===== src/rtl/serial_pkg.sv =====
// serial_pkg: shared FSM encoding and counter-sizing helper for the serial bit source
package serial_pkg;
  typedef enum logic [1:0] {ST_IDLE, ST_SHIFT, ST_GAP} state_t;
  function automatic int clog2_min1(input int v);
    return (v <= 2) ? 1 : $clog2(v);
  endfunction
endpackage


===== src/rtl/serial_bit_source_bit_tick_div.sv =====
// bit_tick_div: DIV-cycle enable counter with clear, ticks on the cycle the count reaches DIV-1
module bit_tick_div
  import serial_pkg::*;
#(
  parameter int DIV = 4
) (
  input  logic clk,
  input  logic rst,
  input  logic i_en,
  input  logic i_clr,
  output logic o_tick
);
  localparam int DW = clog2_min1(DIV);
  logic [DW-1:0] r_cnt;
  assign o_tick = i_en && (r_cnt == DW'(DIV - 1));
  always_ff @(posedge clk or negedge rst)
    if (!rst) r_cnt <= '0;
    else r_cnt <= (i_clr || o_tick) ? '0 : i_en ? r_cnt + 1'b1 : r_cnt;
endmodule


===== src/rtl/serial_bit_source.sv =====
// serial_bit_source: MSB-first parallel-to-serial stage; SERIAL_BIT_SOURCE_PARITY_EN appends an even-parity bit
module serial_bit_source
  import serial_pkg::*;
#(
  parameter int WIDTH = 8,
  parameter int DIV   = 4,
  parameter int GAP   = 2
) (
  input  logic             clk,
  input  logic             rst,
  input  logic [WIDTH-1:0] data_in,
  input  logic             data_valid,
  output logic             data_ready,
  output logic             ser_out,
  output logic             ser_valid,
  output logic             busy,
  output logic             done
);
`ifdef SERIAL_BIT_SOURCE_PARITY_EN
  localparam int NBITS = WIDTH + 1;
`else
  localparam int NBITS = WIDTH;
`endif
  localparam int BW      = $clog2(NBITS + 1);
  localparam int GAP_CYC = GAP * DIV;
  localparam int GW      = clog2_min1(GAP_CYC);
  state_t           r_state, w_state_nxt;
  logic [NBITS-1:0] r_shift, w_shift_nxt, w_load;
  logic [BW-1:0]    r_bit_cnt, w_bit_nxt;
  logic [GW-1:0]    r_gap_cnt, w_gap_nxt;
  logic             r_done, w_done_nxt, w_tick;
  // parity rides in the low end of the frame so it leaves right after the LSB
`ifdef SERIAL_BIT_SOURCE_PARITY_EN
  assign w_load = {data_in, ^data_in};
`else
  assign w_load = data_in;
`endif
  bit_tick_div #(.DIV(DIV)) u_div (
    .clk    (clk),
    .rst    (rst),
    .i_en   (r_state == ST_SHIFT),
    .i_clr  (r_state != ST_SHIFT),
    .o_tick (w_tick)
  );
  always_ff @(posedge clk or negedge rst)
    if (!rst) begin
      r_state   <= ST_IDLE;
      r_shift   <= '0;
      r_bit_cnt <= '0;
      r_gap_cnt <= '0;
      r_done    <= 1'b0;
    end else begin
      r_state   <= w_state_nxt;
      r_shift   <= w_shift_nxt;
      r_bit_cnt <= w_bit_nxt;
      r_gap_cnt <= w_gap_nxt;
      r_done    <= w_done_nxt;
    end
  always_comb begin
    w_state_nxt = r_state;
    w_shift_nxt = r_shift;
    w_bit_nxt   = r_bit_cnt;
    w_gap_nxt   = r_gap_cnt;
    w_done_nxt  = 1'b0;
    case (r_state)
      ST_IDLE: if (data_valid) begin
        w_shift_nxt = w_load;
        w_bit_nxt   = '0;
        w_gap_nxt   = '0;
        w_state_nxt = ST_SHIFT;
      end
      ST_SHIFT: if (w_tick) begin
        w_shift_nxt = {r_shift[NBITS-2:0], 1'b0};
        w_bit_nxt   = r_bit_cnt + 1'b1;
        if (r_bit_cnt == BW'(NBITS - 1)) begin
          w_done_nxt  = 1'b1;
          w_gap_nxt   = '0;
          w_state_nxt = (GAP > 0) ? ST_GAP : ST_IDLE;
        end
      end
      ST_GAP: begin
        w_gap_nxt   = r_gap_cnt + 1'b1;
        w_state_nxt = (r_gap_cnt == GW'(GAP_CYC - 1)) ? ST_IDLE : ST_GAP;
      end
      default: w_state_nxt = ST_IDLE;
    endcase
  end
  assign data_ready = (r_state == ST_IDLE);
  assign ser_valid  = (r_state == ST_SHIFT);
  assign busy       = (r_state != ST_IDLE);
  assign ser_out    = ser_valid && r_shift[NBITS-1];
  assign done       = r_done;
endmodule


===== config.mk =====
export PLATFORM = ihp-sg13g2
export DESIGN_NAME = serial_bit_source
export DESIGN_NICKNAME = d
export VERILOG_FILES = /design/src/rtl/serial_pkg.sv /design/src/rtl/serial_bit_source_bit_tick_div.sv /design/src/rtl/serial_bit_source.sv
export SDC_FILE = /design/constraint.sdc
export NUM_CORES = 1
export LEC_CHECK = 0
export BUFFER_PORTS_ARGS = -buffer_cell sg13g2_buf_2
export CAP_MARGIN = 20
export CORE_AREA = 35 35 108 111
export CTS_BUF_LIST = sg13g2_buf_4 sg13g2_buf_8 sg13g2_buf_16
export CTS_CLUSTER_DIAMETER = 120
export DETAILED_ROUTE_END_ITERATION = 7
export DIE_AREA = 0 0 143 146
export GPL_TIMING_DRIVEN = 0
export PLACE_DENSITY = 0.51
export SLEW_MARGIN = 25
export SYNTH_ARGS = -nofsm -noshare
export SYNTH_HDL_FRONTEND = slang
export SYNTH_HIERARCHICAL = 1
export SYNTH_SLANG_ARGS = --single-unit
export TNS_END_PERCENT = 5

===== constraint.sdc =====
create_clock -name clk -period 1.35 [get_ports clk]
set_input_delay 0 -clock clk [delete_from_list [all_inputs] [get_ports clk]]
set_output_delay 0 -clock clk [all_outputs]
set_load 0.02 [all_outputs]

==> impl_metrics.ini, run 1 <==
[outcome]
outcome = completed

[global_route]
grt_use_total = 0.0205
grt_overflow = 0
grt_pass1_vias = 726
antenna_found_initial = 0
grt_pass1_wl_um = 4660
grt_max_degree = 9

[detailed_routing]
wl_um = 3080
initialDrtViolationCount = 13
wl_metal4_um = 28
post_drt_wl_per_cell_um = 24.8
firstDrtPassIters = 4
top_layer = Metal4
wl_metal2_um = 1700
wl_metal3_um = 1350
detail_route.drc_violations = 0
dr_total_vias = 732
postRouteAntennaNets = 0
viasPerCell = 5.90

[sta]
hold_violations = 0
max_freq_ghz = 0.776
min_period_over_period = 0.954
setup_tns_ns = 0
drv_slew = 0
worstMarginPinSlew_ns = 0.233
fin_skew_ns = 0.00343
layout_min_cycle_time_ns = 1.29
rsz0062_at_grt = no
drv_fanout = 0
slew_headroom = 0.907
hold_ws_ns = 0.0113
finalSetupViolCount = 0

[critical_path]
critPathMostFrequentCell = and2_2
cp_max_fo = 8
critPathCaptureType = flop
critPathKind = flop to flop
required_ns = 1.42
path_cells = nor2b_2 -> and2_1 -> and2_2 -> and2_2 -> or2_2 -> buf_8 -> buf_4 -> mux2_1
critPathBufInv = 2
worst_ep_arrival_time_ns = 1.36
start_kind = flop
crit_family = simple AND/OR/NAND/NOR gates
max_stage_delay_ns = 0.24
slowest_stage = dfrbpq_1

[placed_design]
hpwl_um = 2330
gp_congestion = 0.484
port_buffers = 15

[logic_synthesis]
synth_top_area_frac = 0.552
yosysMostFrequentCell = dfrbpq_1
yosys_warnings = 4
synthTopCellsByCount = 20 x dfrbpq_1, 11 x nor2_1, 10 x mux2_1
avgSynthCellArea_um2 = 18.7
ys.flop_type = dfrbpq_1
mappedNetlistArea_mm2 = 0.00178
yosys_register_bits = 20
synthCells = 95
yosys.area.top_type = dfrbpq_1
ys_top_cells_by_area = dfrbpq_1 55%, mux2_1 10%, nor2_1 4.5%
seq_area_frac_synth = 0.552
yosysUniqueCellTypes = 26
synth_fp_nets = 106

[flow_run]
max_cap_viol_count = 0

[hold_path]
holdCritPathClass = primary input to flop

[clock_network]
clk_latency_ns = 0.19
path_clk_slew_ns = 0.04
clock-sinks = 20
tritoncts = done
root_buffer = buf_4
htreeDepth = 2
clk_path_buf_depth = 2
cts_made_buffers = 5

[die]
dieArea_mm2 = 0.0209
io_pins = 16
taps = 0
die_h_um = 146
start_util = 0.339
core-area_mm2 = 0.00524
dieWidth_um = 143
fp-row-count = 19

[cells_and_area]
antennaDiodeCount = 0
finalNetCount = 137
areaGrowthSynthToFinish_pct = 16.5
drive_gt1_frac = 0.250

[power]
p_leak_nw = 207
vdd_drop_max_uv = 13300
power_density_mw_per_mm2 = 1060
power_mw = 2.20
sequential cells by signal (all words and copies together) (netlist names):
| name | flops |
|---|---|
| r_gap_cnt | 3 |
| u_div/r_cnt | 2 |
| r_shift | 8 |
| r_state | 2 |
| done | 1 |
| r_bit_cnt | 4 |
routing by layer:
| metal | up-vias | track usage |
|---|---|---|
| Metal1 | 394 | - |
| Metal2 | 325 | 0.0489 |
| Metal3 | 13 | 0.0343 |
| Metal4 | 0 | 0 |
| Metal5 | - | 0 |
report_power, final:
group	total [mW]	switching (mW)	internal (mW)
clock	0.261	0.125	0.136
sequential	1.17	0.0713	1.10
combinational	0.767	0.346	0.421
total	2.20	0.542	1.66
cell families after synthesis:
| logic type | count (synthesis) | synth area share |
|---|---|---|
| compound gates | 17 | 0.0950 |
| xor+xnor | 2 | 0.0163 |
| buf+inv | 9 | 0.0439 |
| flops | 20 | 0.552 |
| mux | 10 | 0.102 |
| simple gates | 37 | 0.191 |
final cells by class:
class / count / area, µm²
Fill cell: 334 / 3170
Inverter: 7 / 39.9
Timing Repair Buffer: 24 / 218
Buffer: 2 / 38.1
Multi-Input combinational cell: 66 / 720
Sequential cell: 20 / 982
Clock buffer: 5 / 72.6
through the flow:
step / instance area [µm²] / cells / util / setup slack (ns)
after CTS: 2060 / 123 / 0.393 / 0.00888
after global placement: 1910 / 110 / 0.365 / -0.0668
after global routing: 2070 / 124 / 0.395 / 0.0150
final: 2070 / 124 / 0.395 / 0.0617
after detailed placement: 1960 / 116 / 0.373 / -0.223
after floorplan: 1780 / 95 / - / 0.0652
cell usage in the layout (no fill, tap or decap), types with 2 or more instances in the layout:
cell type  synthesis  final
and2_2             1      2
nor2_1            11     11
nand2_1            2      2
buf_4              1      7
o21ai_1            7      7
a21o_1             3      3
buf_2              0     15
inv_1              6      6
and2_1             4      3
nand3_1            5      5
mux2_1            10     10
or2_1              2      2
buf_1              0      7
nand2b_1           4      4
a22oi_1            2      2
dfrbpq_1          20     19
a21oi_1            5      5
or3_1              2      2
timing repair:
action | in CTS | in global routing
gates resized for setup | 3 | 1
setup buffers | 1 | 1
endpoints found under the hold margin | 1 | 0
setup endpoints to repair | 11 | 4
hold buffers | 1 | 0
worst min-delay path: stages:
cell and delay, ns:
buf_2 0.05, a22oi_1 0.05, o21ai_1 0.03
path summary, 6_finish.rpt:
| path | from | to | slack [ns] | cells after the start |
|---|---|---|---|---|
| max | r_state[1] | r_shift[2] | 0.06 | 8 |
| min | data_in[7] | r_shift[7] | 0.01 | 3 |
| max reg2reg | r_state[1] | r_shift[2] | 0.06 | 8 |
| min reg2reg | r_shift[7] | r_shift[7] | 0.30 | 2 |
| max in group asynchronous | rst | r_gap_cnt[0] | 0.89 | 3 |
| min in group asynchronous | rst | r_state[0] | 0.15 | 2 |
No activity file was read; power rests on OpenSTA's default activity.
==> run 2, diff against run 1 <==
- CELL_PAD_IN_SITES_DETAIL_PLACEMENT: unset -> 0
- CELL_PAD_IN_SITES_GLOBAL_PLACEMENT: unset -> 1
- CORE_AREA: 35 35 108 111 -> 17 17 90 93
- DIE_AREA: 0 0 143 146 -> 0 0 107 110
- PLACE_DENSITY: 0.51 -> 0.6
==> impl_metrics.ini, run 2 (synthesized netlist as in run 1, its figures left out) <==
[sta]
worstMarginPinSlew_ns = 0.222
fin_skew_ns = 0.00117
setup_tns_ns = 0
finalSetupViolCount = 0
hold_ws_ns = 0.00662
drv_slew = 0
min_period_over_period = 0.931
max_freq_ghz = 0.796
drv_fanout = 0
layout_min_cycle_time_ns = 1.26
slew_headroom = 0.911
hold_violations = 0

[detailed_routing]
wl_um = 2830
wl_metal4_um = 17
dr_total_vias = 729
postRouteAntennaNets = 0
detail_route.drc_violations = 0
wl_metal3_um = 1300
post_drt_wl_per_cell_um = 22.0
viasPerCell = 5.65
wl_metal2_um = 1520
initialDrtViolationCount = 19
firstDrtPassIters = 4

[global_route]
antenna_found_initial = 0
grt_overflow = 0
grt_pass1_wl_um = 4530
grt_pass1_vias = 792
grt_use_total = 0.0366
grt_max_degree = 9

[placed_design]
dp.cells = 116
port_buffers = 15
hpwl_um = 2080
gp_congestion = 0.455

[clock_network]
root_buffer = buf_4
clock-sinks = 20
clk_path_buf_depth = 2
htreeDepth = 2
clk_latency_ns = 0.19
cts_made_buffers = 5
path_clk_slew_ns = 0.04
tritoncts = done

[power]
power_mw = 2.22
vdd_drop_max_uv = 5200
power_density_mw_per_mm2 = 1050
p_leak_nw = 204

[cells_and_area]
multiInputGateArea_um2 = 720
drive_gt1_frac = 0.248
areaGrowthSynthToFinish_pct = 19.2
stdcell_count = 129
top_register = r_shift
most-common-layout-cells = 18 x dfrbpq_1, 15 x buf_2, 11 x nor2_1, 11 x buf_1, 10 x mux2_1
top_regs = r_shift x8, r_bit_cnt x4, r_gap_cnt x3
antennaDiodeCount = 0
finalNetCount = 142
fillerInstances = 331
largest_reg_flops = 8
layout_commonest_cell = dfrbpq_1
regArea_um2 = 983

[die]
fp-row-count = 19
dieWidth_um = 107
core-area_mm2 = 0.00521
io_pins = 16
dieArea_mm2 = 0.0118
taps = 0
start_util = 0.341
die_h_um = 110

[critical_path]
worst_ep_arrival_time_ns = 1.33
required_ns = 1.42
critPathCaptureType = flop
path_cells = nor2b_2 -> and2_1 -> and2_2 -> and2_2 -> or2_2 -> buf_8 -> buf_4 -> mux2_1
critPathBufInv = 2
start_kind = flop
crit_family = simple AND/OR/NAND/NOR gates
max_stage_delay_ns = 0.21
cp_max_fo = 8
slowest_stage = dfrbpq_2
critPathKind = flop to flop
critPathMostFrequentCell = and2_2

[flow_run]
max_cap_viol_count = 0

[outcome]
outcome = completed

[hold_path]
holdCritPathClass = primary input to flop
## run 2: changes by cell type in the layout (fill, tap and decap cells not counted)
cell	before	now
dfrbpq_1	19	18
dlygate4sd3_1	1	2
dfrbpq_2	1	2
buf_1	7	11
## run 2: where the power goes
part | internal [mW] | switching (mW)
logic | 0.440 | 0.341
registers | 1.10 | 0.0770
clock network | 0.136 | 0.128
## run 2: timing repair
item                                    CTS  global route
resized for setup                         3             2
hold buffers                              2             0
hold endpoints to repair                  3             0
endpoints found under the setup margin   11             7
pin swaps                                 0             1
setup buffers                             1             5
## run 2: per-layer routing
| metal | GRT usage | share of wire | up-vias |
|---|---|---|---|
| Metal5 | 0 | 0 | - |
| Metal4 | 0 | 0.0060 | 0 |
| Metal1 | - | - | 404 |
| Metal2 | 0.0866 | 0.54 | 319 |
| Metal3 | 0.0620 | 0.46 | 6 |
## run 2: cell type report
| type | instances | area share |
|---|---|---|
| Buffer | 2 | 0.0180 |
| Inverter | 7 | 0.0189 |
| Timing Repair Buffer | 29 | 0.124 |
| Sequential cell | 20 | 0.464 |
| Clock buffer | 5 | 0.0343 |
| Multi-Input combinational cell | 66 | 0.340 |
## run 2: worst paths after layout
check | cells after the start | startpoint | slack, ns | endpoint
max in group asynchronous | 4 | rst | 0.46 | r_shift[1]
min in group asynchronous | 2 | rst | 0.35 | u_div/r_cnt[0]
worst min-delay path | 3 | data_in[7] | 0.007 | r_shift[7]
worst max-delay path | 8 | r_state[0] | 0.09 | r_shift[3]
worst min register to register | 1 | r_bit_cnt[3] | 0.30 | done
worst max register to register | 8 | r_state[0] | 0.09 | r_shift[3]
## run 2: metrics by stage
| step | setup slack (ns) | area, µm² | utilization |
|---|---|---|---|
| after floorplan | 0.0652 | 1780 | - |
| after global placement | -0.0788 | 1910 | 0.367 |
| after detailed placement | -0.239 | 1960 | 0.376 |
| after CTS | 0.00939 | 2070 | 0.398 |
| after global routing | -0.00333 | 2120 | 0.407 |
| final | 0.0936 | 2120 | 0.407 |
## run 2: tightest hold or removal path, stage by stage
cell,delay (ns)
buf_2,0.05
a22oi_1,0.05
o21ai_1,0.03
==> run 3, diff against run 2 <==
- HOLD_SLACK_MARGIN: unset -> 0.06
- PLACE_DENSITY: 0.6 -> 0.63
- clock period: 1.35 -> 1.05 ns (I/O delays scaled with it)
==> impl_metrics.ini, run 3 (synthesized netlist as in run 1, its figures left out) <==
[critical_path]
start_kind = flop
r2r_start = r_state[0]
cp_max_fo = 3
worst_ep_arrival_time_ns = 1.16
critPathKind = flop to flop
reg2reg_depth = 8
ff2ff_setup_slack_ns = -0.04
critPathCaptureType = flop
required_ns = 1.12
r2r_end = r_bit_cnt[3]

[die]
dieArea_mm2 = 0.0118
dieWidth_um = 107
die_h_um = 110
taps = 0
core-area_mm2 = 0.00521
io_pins = 16
fp-row-count = 19
start_util = 0.341

[hold_path]
holdPathEnd = r_bit_cnt[2]
hold_depth = 4
holdCritPathClass = primary input to flop
hold_path.startpoint = data_valid

[sta]
drv_fanout = 0
finalSetupViolCount = 8
hold_violations = 0
layout_min_cycle_time_ns = 1.09
min_period_over_period = 1.04
fin_skew_ns = 0.00528
drv_slew = 0
worstMarginPinSlew_ns = 0.235
slew_headroom = 0.906
max_freq_ghz = 0.918
finalWorstSetupSlack_ns = -0.0396
rsz0062_at_grt = yes

[detailed_routing]
viasPerCell = 5.55
initialDrtViolationCount = 22
firstDrtPassIters = 4
postRouteAntennaNets = 0
dr_total_vias = 760
detail_route.drc_violations = 0
post_drt_wl_per_cell_um = 22.6
wl_um = 3100

[cells_and_area]
layout_commonest_cell = dfrbpq_1
largest_reg_flops = 8
top_register = r_shift
drive_gt1_frac = 0.277
areaGrowthSynthToFinish_pct = 24.9
postLayoutCoreUtil = 0.426
finalNetCount = 147
fillerInstances = 336
top_regs = r_shift x8, r_bit_cnt x4, r_gap_cnt x3
most-common-layout-cells = 18 x dfrbpq_1, 17 x buf_2, 13 x buf_1, 10 x mux2_1, 9 x nor2_1
antennaDiodeCount = 0

[clock_network]
root_buffer = buf_4
htreeDepth = 2
clk_path_buf_depth = 2
path_clk_slew_ns = 0.04
tritoncts = done
clk_latency_ns = 0.19
clock-sinks = 20
cts_made_buffers = 5

[placed_design]
pre_cts_ws_ns = -0.440
hpwl_um = 2170
gp_congestion = 0.485
port_buffers = 15

[power]
vdd_drop_max_uv = 5530
power_density_mw_per_mm2 = 1350
power_mw = 2.99
p_leak_nw = 196

[global_route]
grt_max_degree = 9
antenna_found_initial = 0
grt_overflow = 0
grt_pass1_vias = 859
grtUsagemetal4 = 0
grt_pass1_wl_um = 5010
gr-usage-metal2 = 0.0953
grt_use_total = 0.0396
grt_util_metal3 = 0.0658
top_usage_layer = Metal2

[outcome]
violations = negative setup slack
outcome = finished with violations

[flow_run]
max_cap_viol_count = 0
## run 3: worst max-delay path, stage by stage (launching register included)
cell and delay [ns]:
dfrbpq_2 0.19, nor2b_2 0.11, and2_1 0.10, and2_2 0.12
nand3b_1 0.12, buf_1 0.09, buf_1 0.06, o21ai_1 0.11
a21oi_2 0.08
## run 3: metal layers
metal / share of wire / wire length [µm]
Metal4: 0.0052 / 16
Metal2: 0.54 / 1670
Metal5: 0 / 0
Metal3: 0.45 / 1410
## run 3: what timing repair did
item	CTS	global route
endpoints found under the hold margin	3	0
hold buffers	3	0
setup buffers	9	2
gates resized for setup	10	3
endpoints found under the setup margin	17	18
pin swaps	7	5
## run 3: cell type report
class / count / area (µm²) / share of cell area
Buffer: 1 / 14.5 / 0.00654
Sequential cell: 20 / 983 / 0.443
Clock buffer: 5 / 72.6 / 0.0327
Multi-Input combinational cell: 66 / 733 / 0.330
Inverter: 7 / 41.7 / 0.0188
Timing Repair Buffer: 35 / 357 / 0.161
Clock inverter: 3 / 16.3 / 0.00736
## run 3: how the worst max path moves through the flow
stage          slack [ns]           end        from  cells past startpoint
6_report            -0.04  r_bit_cnt[3]  r_state[0]                      8
5_1_grt             -0.14  r_gap_cnt[1]  r_state[0]                      7
4_1_cts             -0.04    r_shift[2]  r_state[0]                      7
3_5_place_dp        -0.44    r_shift[5]  r_state[0]                      8
3_3_place_gp        -0.23  r_gap_cnt[0]  r_state[0]                      7
2_1_floorplan       -0.16    r_shift[2]  r_state[0]                      7
## run 3: stage by stage
step	hold slack, ns	cell area (µm²)	instances	TNS [ns]
finish	0.0755	2220	137	-0.185
global route	0.0808	2220	137	-1.31
CTS	0.0782	2190	135	-0.307
detailed placement	0.168	1960	116	-4.35
global placement	0.162	1920	110	-2.38
floorplan	0.0956	1780	95	-1.69
## run 3: power breakdown
part	total, mW	switching, mW	internal (mW)
Sequential	1.51	0.102	1.41
Clock	0.359	0.175	0.184
Combinational	1.12	0.477	0.639
